===== src/rtl/branch_resolve_unit_pkg.sv =====
// Shared types and constants for the branch resolve unit and its prediction queue.
// The queue entry layout is the single source of truth for both files.
package branch_resolve_unit_pkg;

    localparam int PC_W = 32;
    localparam logic [PC_W-1:0] PC_INCR = 32'd4;

    typedef enum logic {
        ST_RUN     = 1'b0,
        ST_RECOVER = 1'b1
    } bru_state_t;

    typedef struct packed {
        logic [PC_W-1:0] pc;
        logic            taken;
        logic [PC_W-1:0] target;
    } pred_entry_t;

    localparam int ENTRY_W = $bits(pred_entry_t);

    // Statistics counters stick at all-ones instead of wrapping.
    function automatic logic [15:0] sat_inc16(input logic [15:0] value);
        return (value == 16'hFFFF) ? value : value + 16'd1;
    endfunction

endpackage


===== src/rtl/pred_queue.sv =====
// In-flight prediction FIFO with a single-edge flush; push while full is
// only honoured when a pop happens at the same edge.
module pred_queue
    import branch_resolve_unit_pkg::*;
#(
    parameter int DEPTH = 4
) (
    input  logic                     clock,
    input  logic                     reset,
    input  logic                     flush,
    input  logic                     push,
    input  logic [ENTRY_W-1:0]       push_data,
    input  logic                     pop,
    output logic [ENTRY_W-1:0]       head_data,
    output logic                     full,
    output logic                     empty,
    output logic [$clog2(DEPTH):0]   count
);

    localparam int PTR_W = (DEPTH > 1) ? $clog2(DEPTH) : 1;
    localparam int CNT_W = $clog2(DEPTH) + 1;

    logic [ENTRY_W-1:0] mem [DEPTH];
    logic [PTR_W-1:0]   wr_ptr;
    logic [PTR_W-1:0]   rd_ptr;
    logic               do_push;
    logic               do_pop;

    function automatic logic [PTR_W-1:0] next_ptr(input logic [PTR_W-1:0] ptr);
        return (ptr == PTR_W'(DEPTH - 1)) ? '0 : ptr + PTR_W'(1);
    endfunction

    assign full      = (count == CNT_W'(DEPTH));
    assign empty     = (count == '0);
    assign head_data = mem[rd_ptr];

    // Flush wins over everything; a full queue accepts a push only alongside a pop.
    assign do_push = push && !flush && (!full || (pop && !empty));
    assign do_pop  = pop && !flush && !empty;

    always_ff @(posedge clock) begin
        if (do_push) begin
            mem[wr_ptr] <= push_data;
        end
    end

    always_ff @(posedge clock or posedge reset) begin
        if (reset) begin
            wr_ptr <= '0;
            rd_ptr <= '0;
            count  <= '0;
        end else if (flush) begin
            wr_ptr <= '0;
            rd_ptr <= '0;
            count  <= '0;
        end else begin
            if (do_push) begin
                wr_ptr <= next_ptr(wr_ptr);
            end
            if (do_pop) begin
                rd_ptr <= next_ptr(rd_ptr);
            end
            unique case ({do_push, do_pop})
                2'b10:   count <= count + CNT_W'(1);
                2'b01:   count <= count - CNT_W'(1);
                default: count <= count;
            endcase
        end
    end

endmodule


===== src/rtl/branch_resolve_unit.sv =====
// Matches EX branch outcomes against queued IF predictions, drives BTB updates,
// fetch redirects and statistics, and blanks the pipeline for a few cycles after a mispredict.
module branch_resolve_unit
    import branch_resolve_unit_pkg::*;
#(
    parameter int DEPTH          = 4,
    parameter int RECOVER_CYCLES = 2
) (
    input  logic        clock,
    input  logic        reset,
    input  logic        pred_push,
    input  logic [31:0] pred_pc,
    input  logic        pred_taken,
    input  logic [31:0] pred_target,
    output logic        pred_full,
    input  logic        ex_valid,
    input  logic [31:0] ex_pc,
    input  logic        ex_taken,
    input  logic [31:0] ex_target,
    output logic        update_enable,
    output logic [31:0] update_pc,
    output logic [31:0] update_target,
    output logic        redirect,
    output logic [31:0] redirect_pc,
    output logic [15:0] branch_count,
    output logic [15:0] mispredict_count,
    output logic        error
);

    localparam int RC_W = (RECOVER_CYCLES > 1) ? $clog2(RECOVER_CYCLES + 1) : 1;

    bru_state_t          state;
    logic [RC_W-1:0]     recover_cnt;

    pred_entry_t         push_entry;
    pred_entry_t         head;
    logic [ENTRY_W-1:0]  head_data;
    logic                q_full;
    logic                q_empty;
    logic [$clog2(DEPTH):0] q_count;

    logic                in_run;
    logic                pc_match;
    logic                ex_accept;
    logic                ex_bad;
    logic                mispredict;
    logic                q_push;
    logic                q_pop;
    logic                push_drop;

    assign push_entry = '{pc: pred_pc, taken: pred_taken, target: pred_target};
    assign head       = pred_entry_t'(head_data);
    assign pred_full  = q_full;

    // A resolution only counts when it names the oldest outstanding branch.
    assign in_run     = (state == ST_RUN);
    assign pc_match   = (head.pc == ex_pc);
    assign ex_accept  = in_run && ex_valid && !q_empty && pc_match;
    assign ex_bad     = in_run && ex_valid && (q_empty || !pc_match);
    assign mispredict = ex_accept &&
                        ((head.taken != ex_taken) || (ex_taken && (head.target != ex_target)));

    // Younger entries and a same-cycle push are wrong-path once a mispredict is seen.
    assign q_push     = in_run && pred_push && !mispredict;
    assign q_pop      = ex_accept && !mispredict;
    assign push_drop  = in_run && pred_push && q_full && !ex_accept;

    pred_queue #(
        .DEPTH (DEPTH)
    ) u_pred_queue (
        .clock     (clock),
        .reset     (reset),
        .flush     (mispredict),
        .push      (q_push),
        .push_data (push_entry),
        .pop       (q_pop),
        .head_data (head_data),
        .full      (q_full),
        .empty     (q_empty),
        .count     (q_count)
    );

    always_ff @(posedge clock or posedge reset) begin
        if (reset) begin
            state            <= ST_RUN;
            recover_cnt      <= '0;
            update_enable    <= 1'b0;
            update_pc        <= '0;
            update_target    <= '0;
            redirect         <= 1'b0;
            redirect_pc      <= '0;
            branch_count     <= '0;
            mispredict_count <= '0;
            error            <= 1'b0;
        end else begin
            update_enable <= ex_accept && ex_taken;
            redirect      <= mispredict;

            if (ex_accept && ex_taken) begin
                update_pc     <= ex_pc;
                update_target <= ex_target;
            end
            if (mispredict) begin
                redirect_pc      <= ex_taken ? ex_target : ex_pc + PC_INCR;
                mispredict_count <= sat_inc16(mispredict_count);
            end
            if (ex_accept) begin
                branch_count <= sat_inc16(branch_count);
            end
            if (ex_bad || push_drop) begin
                error <= 1'b1;
            end

            // RECOVER lasts RECOVER_CYCLES cycles, leaving when the counter sits at 1.
            unique case (state)
                ST_RUN: begin
                    if (mispredict) begin
                        state       <= ST_RECOVER;
                        recover_cnt <= RC_W'(RECOVER_CYCLES);
                    end
                end
                ST_RECOVER: begin
                    if (recover_cnt <= RC_W'(1)) begin
                        state       <= ST_RUN;
                        recover_cnt <= '0;
                    end else begin
                        recover_cnt <= recover_cnt - RC_W'(1);
                    end
                end
                default: begin
                    state       <= ST_RUN;
                    recover_cnt <= '0;
                end
            endcase
        end
    end

endmodule


===== config.mk =====
export PLATFORM = asap7
export DESIGN_NAME = branch_resolve_unit
export DESIGN_NICKNAME = d
export VERILOG_FILES = /design/src/rtl/branch_resolve_unit_pkg.sv /design/src/rtl/pred_queue.sv /design/src/rtl/branch_resolve_unit.sv
export SDC_FILE = /design/constraint.sdc
export NUM_CORES = 1
export LEC_CHECK = 0
export BUFFER_PORTS_ARGS = -buffer_cell BUFx2_ASAP7_75t_R
export CAP_MARGIN = 20
export CORE_UTILIZATION = 25
export CORNER = BC
export CTS_CLUSTER_SIZE = 25
export DETAILED_ROUTE_END_ITERATION = 8
export GPL_TIMING_DRIVEN = 0
export PLACE_DENSITY_LB_ADDON = 0.08
export SYNTH_ARGS = -nofsm -noshare
export SYNTH_HDL_FRONTEND = slang
export SYNTH_SLANG_ARGS = --single-unit

===== constraint.sdc =====
# times in ps, capacitances in fF
create_clock -name clock -period 780 [get_ports clock]
set_input_delay 117 -clock clock [delete_from_list [all_inputs] [get_ports clock]]
set_output_delay 117 -clock clock [all_outputs]
set_load 1 [all_outputs]

==> results.yml, run 1 <==
power:
  power_frac_comb: 0.407
  switchingPower_mw: 1.080
  p_seq_frac: 0.399
  p_clk_frac: 0.193
  p_int_mw: 2.187
  power_density_nw_per_um2: 9209
  switching_share: 0.3306
  ir_drop_uv: 2802
  leakage_nw: 226.1
clock_network:
  clock_sinks: 401
  cts_buffer_depth: 3
  cts_resized: 0
  cts_tree: "built"
  tritoncts.num_buffers: 24
  clk_latency_ps: 80
  cts-hold-fix-buffers: 0
  cts-root-buf: "BUFx8"
  clk_pin_slew_worst_paths_ps: 16
  cts-htree-levels: 1
  cts_setup_buffers: 0
finish:
  n_antenna_cell: 0
  final_util: 0.2875
  area_delta_synth_final_pct: 14.42
  layout.nets: 2856
  drive_above_1_share: 0.4135
status:
  run_status: "completed"
global_route:
  busiest_layer: "M2"
  grt_max_degree: 53
  grt-ovfl-total: 0
  grt_use_m3: 0.1904
  grtUsageTotal: 0.09643
  use_m2: 0.2354
  grt_pass1_wl_mm: 15.50
  grt.m4_usage: 0.02362
  grt_pass1_vias: 20640
yosys:
  synth_most_common_cell: "NAND2x1"
  syn_inst: 2298
  ys_types: 39
  syn_area_um2: 310.1
  yosysWarningCount: 1
  synthTopCellsByArea: "DFFHQNx1 24%, DFFASRHQNx1 17%, OA21x2 11%, NAND2x1 10%, AO21x1 5.3%"
  synth_top_area_share: 0.2445
  yosysSeqAreaShare: 0.4169
  syn_avg_cell_area_um2: 0.1349
  synth_ff_type: "DFFHQNx1"
  synth_area_leader_cell: "DFFHQNx1"
  async_flop_share: 0.3516
  synthTopCellsByCount: "359 x NAND2x1, 348 x OA21x2, 260 x DFFHQNx1, 229 x INVx1, 188 x AO21x1"
  synth-seq-cells: 401
timing:
  fmax_mhz: 1973
  skew_ps: 10.80
  setup_viol: 0
  slew_headroom: 0.6220
  hold_viol_final: 0
  fin_crit_sh: 0.6500
  timing.hold.ws_ps: 41.69
  rsz0062_at_grt: "no"
  worst_slew_pin_slew_ps: 121.0
  setup-tns-final_ps: 0
  post-route-min-period_ps: 507.0
  slew_viol_final: 0
critical_path:
  crit_family: "buffers and inverters"
  cp-end-kind: "flop"
  r2r_cells: 16
  path_class: "flop to flop"
  crit_buf_inv: 7
  critPathMaxFanout: 10
  r2r-end: "u_pred_queue.mem[2][44]"
  reg2reg_slack_ps: 273
  critical_path_required_ps: 845
  slowest_delay_ps: 69
  startpoint_type: "flop"
  worstPathCellList: "INVx1 > BUFx2 > BUFx2 > AO211x2 > AOI21x1 > OR4x1 > NOR3x1 > AND5x1 > AOI211x1 > BUFx3 > OR5x1 > BUFx3 > BUFx12f > BUFx12f > NAND2x1 > OA21x2"
  r2r-start: "u_pred_queue.rd_ptr[1]"
  arrival_ps: 572
  critPathSlowestCell: "DFFASRHQNx1"
routing:
  totalWireLength_mm: 11.53
  ant_nets: 0
  vias_per_cell: 7.688
  drt_iter0_markers: 376
  firstDrtPassIters: 4
  post-route-drc-count: 0
  vias: 23570
  wl_per_cell_um: 3.761
job:
  drv_cap: 0
floorplan:
  fp.dieW_um: 37.22
  initial_utilization: 0.2513
  core_um2: 1234
  rows: 130
  die-area_um2: 1385
  io_pins: 266
  die_h_um: 37.22
min_path:
  whs_endpoint: "recover_cnt[1]"
  holdPathStages: 1
  worstHoldStart: "recover_cnt[0]"
  hp-class: "flop to flop"
placement:
  finalWeightedCongestion: 0.5877
  port_buffers: 256
  dp_hpwl_mm: 8.771
==> kinds of logic (layout without fill, tap and decap cells) <==
kind of cell / Yosys count / after routing / synth area share
AND/OR/NAND/NOR: 688 / 688 / 0.2051
buffers and inverters: 394 / 696 / 0.08454
flip-flops: 401 / 401 / 0.4169
XOR/XNOR: 86 / 86 / 0.04448
other: 1 / 141 / 0.0001411
AO/OA/AOI/OAI: 728 / 728 / 0.2488
==> flip-flops by register name, indices dropped and copies added, names as in the netlist <==
register             cells
branch_count            16
error                    1
mispredict_count        16
recover_cnt              2
redirect                 1
redirect_pc             32
state                    1
u_pred_queue.count       3
u_pred_queue.mem       260
u_pred_queue.rd_ptr      2
u_pred_queue.wr_ptr      2
update_enable            1
update_pc               32
update_target           32
==> layout by cell type (no fill, tap or decap), drive strengths merged, types with 30 or more instances in the layout <==
cell type / count
OA211: 94
OA21: 348
OR4: 30
OR3: 35
BUF: 456
OR2: 33
XNOR2: 68
NAND2: 359
AND3: 48
AND2: 90
INV: 240
TIEHI: 141
AO21: 188
DFFASRHQN: 141
DFFHQN: 260
==> final cells by class <==
type	instances	area [µm²]
repair buffers	258	19.30
well taps	326	9.506
clock buffers	34	8.865
plain buffers	164	16.13
fillers	5807	879.1
tie cells	141	6.167
clock inverters	10	0.8748
multi-input cells	1502	154.6
inverters	230	10.12
flip-flops and latches	401	129.3
==> stage by stage <==
stage / instance area [µm²] / worst slack (ps) / instances / power (mW)
2_1_floorplan: 316.2 / 367.3 / 2438 / 2.450
3_3_place_gp: 344.4 / 266.0 / 3020 / 2.649
3_5_place_dp: 345.1 / 283.2 / 3022 / 2.656
4_1_cts: 354.8 / 277.4 / 3066 / 3.279
5_1_grt: 354.8 / 257.5 / 3066 / 3.365
6_report: 354.8 / 273.0 / 3066 / 3.267
==> how the worst max path moves through the flow <==
stage,startpoint,endpoint,depth (start not counted)
2_1_floorplan,ex_pc[16],u_pred_queue.mem[3][34],13
3_3_place_gp,reset,update_pc[21],2
3_5_place_dp,u_pred_queue.rd_ptr[1],u_pred_queue.mem[2][29],16
4_1_cts,u_pred_queue.rd_ptr[1],u_pred_queue.mem[2][55],16
5_1_grt,u_pred_queue.rd_ptr[1],u_pred_queue.mem[2][44],16
6_report,u_pred_queue.rd_ptr[1],u_pred_queue.mem[2][44],16
==> power groups by stage <==
stage / logic [mW] / registers [mW] / clock network [mW]
finish: 1.33 / 1.31 / 0.632
detailed placement: 1.33 / 1.33 / 0
floorplan: 1.14 / 1.31 / 0
global placement: 1.32 / 1.33 / 0
CTS: 1.33 / 1.31 / 0.640
global route: 1.38 / 1.32 / 0.661
==> routing by layer <==
layer,routed length (µm),share of wire
M2,5031,0.44
M3,5329,0.46
M4,786,0.068
M5,380,0.033
M6,0,0
M7,3,0.00026
(Power assumes the default switching activity.)
==> run 2: changes to the inputs <==
==> constraint.sdc (replaced) <==
# times in ps, capacitances in fF
create_clock -name clock -period 468 [get_ports clock]
set_input_delay 70.2 -clock clock [delete_from_list [all_inputs] [get_ports clock]]
set_output_delay 70.2 -clock clock [all_outputs]
set_load 1 [all_outputs]
==> results.yml, run 2 (synthesis results as in run 1) <==
finish:
  layout.nets: 2858
  layout_commonest_cell: "NAND2x1"
  drive_above_1_share: 0.4143
  num-fill-cells: 5803
  largest_register_ffs: 260
  final_util: 0.2879
  regArea_um2: 129.3
  multi_input_area_um2: 154.6
  top_register: "u_pred_queue.mem"
  area_delta_synth_final_pct: 14.54
  n_antenna_cell: 0
  final_cell_mix: "359 x NAND2x1, 348 x OA21x2, 342 x BUFx2, 260 x DFFHQNx1, 227 x INVx1"
critical_path:
  critPathMaxFanout: 10
  worstPathCellList: "BUFx6f > INVx3 > BUFx3 > BUFx3 > AO21x1 > NAND3x1 > AND5x1 > AND4x1 > AND4x1 > AOI211x1 > BUFx3 > OR5x1 > BUFx3 > BUFx12f > BUFx12f > NAND2x1 > OA21x2"
  slowest_delay_ps: 43
  startpoint_type: "flop"
  cp_common_cell: "BUFx3"
  arrival_ps: 519
  r2r-end: "u_pred_queue.mem[1][30]"
  critPathLaunch: "u_pred_queue.rd_ptr[0]"
  path_class: "flop to flop"
  r2r_cells: 17
  critPathSlowestCell: "DFFASRHQNx1"
  reg2reg_slack_ps: 14
  critical_path_required_ps: 534
  r2r-start: "u_pred_queue.rd_ptr[0]"
  cp-end-kind: "flop"
placement:
  dp_hpwl_mm: 8.771
  dpl_worst_slack_ps: -28.84
  finalWeightedCongestion: 0.5877
  port_buffers: 256
routing:
  wl_m2_mm: 5.025
  totalWireLength_mm: 11.53
  wl_per_cell_um: 3.757
  post-route-drc-count: 0
  wl_m3_mm: 5.329
  firstDrtPassIters: 4
  drt_iter0_markers: 390
  vias: 23630
  vias_per_cell: 7.703
  ant_nets: 0
  wl_m4_um: 787
floorplan:
  fp.dieW_um: 37.22
  core_um2: 1234
  initial_utilization: 0.2513
  rows: 130
  die_h_um: 37.22
  io_pins: 266
  die-area_um2: 1385
timing:
  setup_viol: 0
  rsz0062_at_grt: "no"
  timing.hold.ws_ps: 8.486
  worst_slew_pin_slew_ps: 119.6
  skew_ps: 9.957
  fin_ws_ps: 14.35
  hold_viol_final: 0
  slew_viol_final: 0
  fmax_mhz: 2204
  fin_crit_sh: 0.9693
  post-route-min-period_ps: 453.7
  slew_headroom: 0.6261
min_path:
  hp-class: "input pin to async pin"
power:
  total_power_mw: 5.445
  power_density_nw_per_um2: 15330
  leakage_nw: 226.9
  ir_drop_uv: 4685
global_route:
  grt.m4_usage: 0.02362
  grtUsageTotal: 0.09649
  use_m2: 0.2356
  grt_use_m3: 0.1905
  grt_max_degree: 53
  grt-ovfl-total: 0
  busiest_layer: "M2"
  grt_pass1_vias: 20650
  grt_pass1_wl_mm: 15.51
clock_network:
  tritoncts.num_buffers: 24
  clock_sinks: 401
  clk_latency_ps: 79
  cts_buffer_depth: 3
  cts_tree: "built"
  cts-htree-levels: 1
  clk_pin_slew_worst_paths_ps: 14
  cts-root-buf: "BUFx8"
job:
  drv_cap: 0
status:
  run_status: "completed"
run 2: changes by cell type in the layout (fill, tap and decap cells not counted), sizes merged:
| cell | previous run | this run |
|---|---|---|
| BUF | 456 | 458 |
run 2: per-layer routing:
metal,part of all wire,up-vias
M7,0,-
M6,0,0
M5,0.033,0
M4,0.068,230
M3,0.46,1202
M2,0.44,13820
M1,-,8383
run 2: layout make-up:
type | count | share of cell area
multi-input combinational | 1502 | 0.4352
sequential | 401 | 0.3639
timing repair buffer | 261 | 0.05505
buffer | 163 | 0.04577
inverter | 230 | 0.02853
tap | 326 | 0.02676
clock buffer | 34 | 0.02496
tie | 141 | 0.01736
clock inverter | 10 | 0.002463
run 2: worst max-delay path by stage:
| stage | to | slack, ps | cells after the start |
|---|---|---|---|
| after floorplan | u_pred_queue.mem[3][34] | 88 | 14 |
| after global placement | u_pred_queue.mem[0][24] | -34 | 16 |
| after detailed placement | u_pred_queue.mem[2][29] | -29 | 16 |
| after CTS | u_pred_queue.mem[2][55] | 1 | 16 |
| after global routing | u_pred_queue.mem[2][31] | 0.1 | 16 |
| final | u_pred_queue.mem[1][30] | 14 | 17 |
run 2: power breakdown:
| group | switching [mW] | internal [mW] |
|---|---|---|
| logic | 0.979 | 1.24 |
| registers | 0.313 | 1.86 |
| clock network | 0.509 | 0.543 |
| total | 1.80 | 3.64 |
run 2: timing repair:
item | in CTS | in global routing
hold buffers | 1 | 0
cloned | 0 | 0
endpoints found under the hold margin | 1 | 0
setup buffers | 1 | 1
resized for setup | 1 | 13
setup endpoints to repair | 365 | 244
run 2: critical path, delay by kind of cell, from the launching register on:
kind                   cells  cell delay [ps]
buffers and inverters      8              162
and+or+nand+nor            6              143
AOI/OAI and AO/OA          3               65
DFF                        1               43
run 2: through the flow:
stage	instance area [µm²]	setup TNS, ps	instances
floorplan	316.2	0	2438
global placement	344.4	-7737	3020
detailed placement	345.1	-6647	3022
CTS	355.0	0	3068
global route	355.2	0	3068
finish	355.2	0	3068
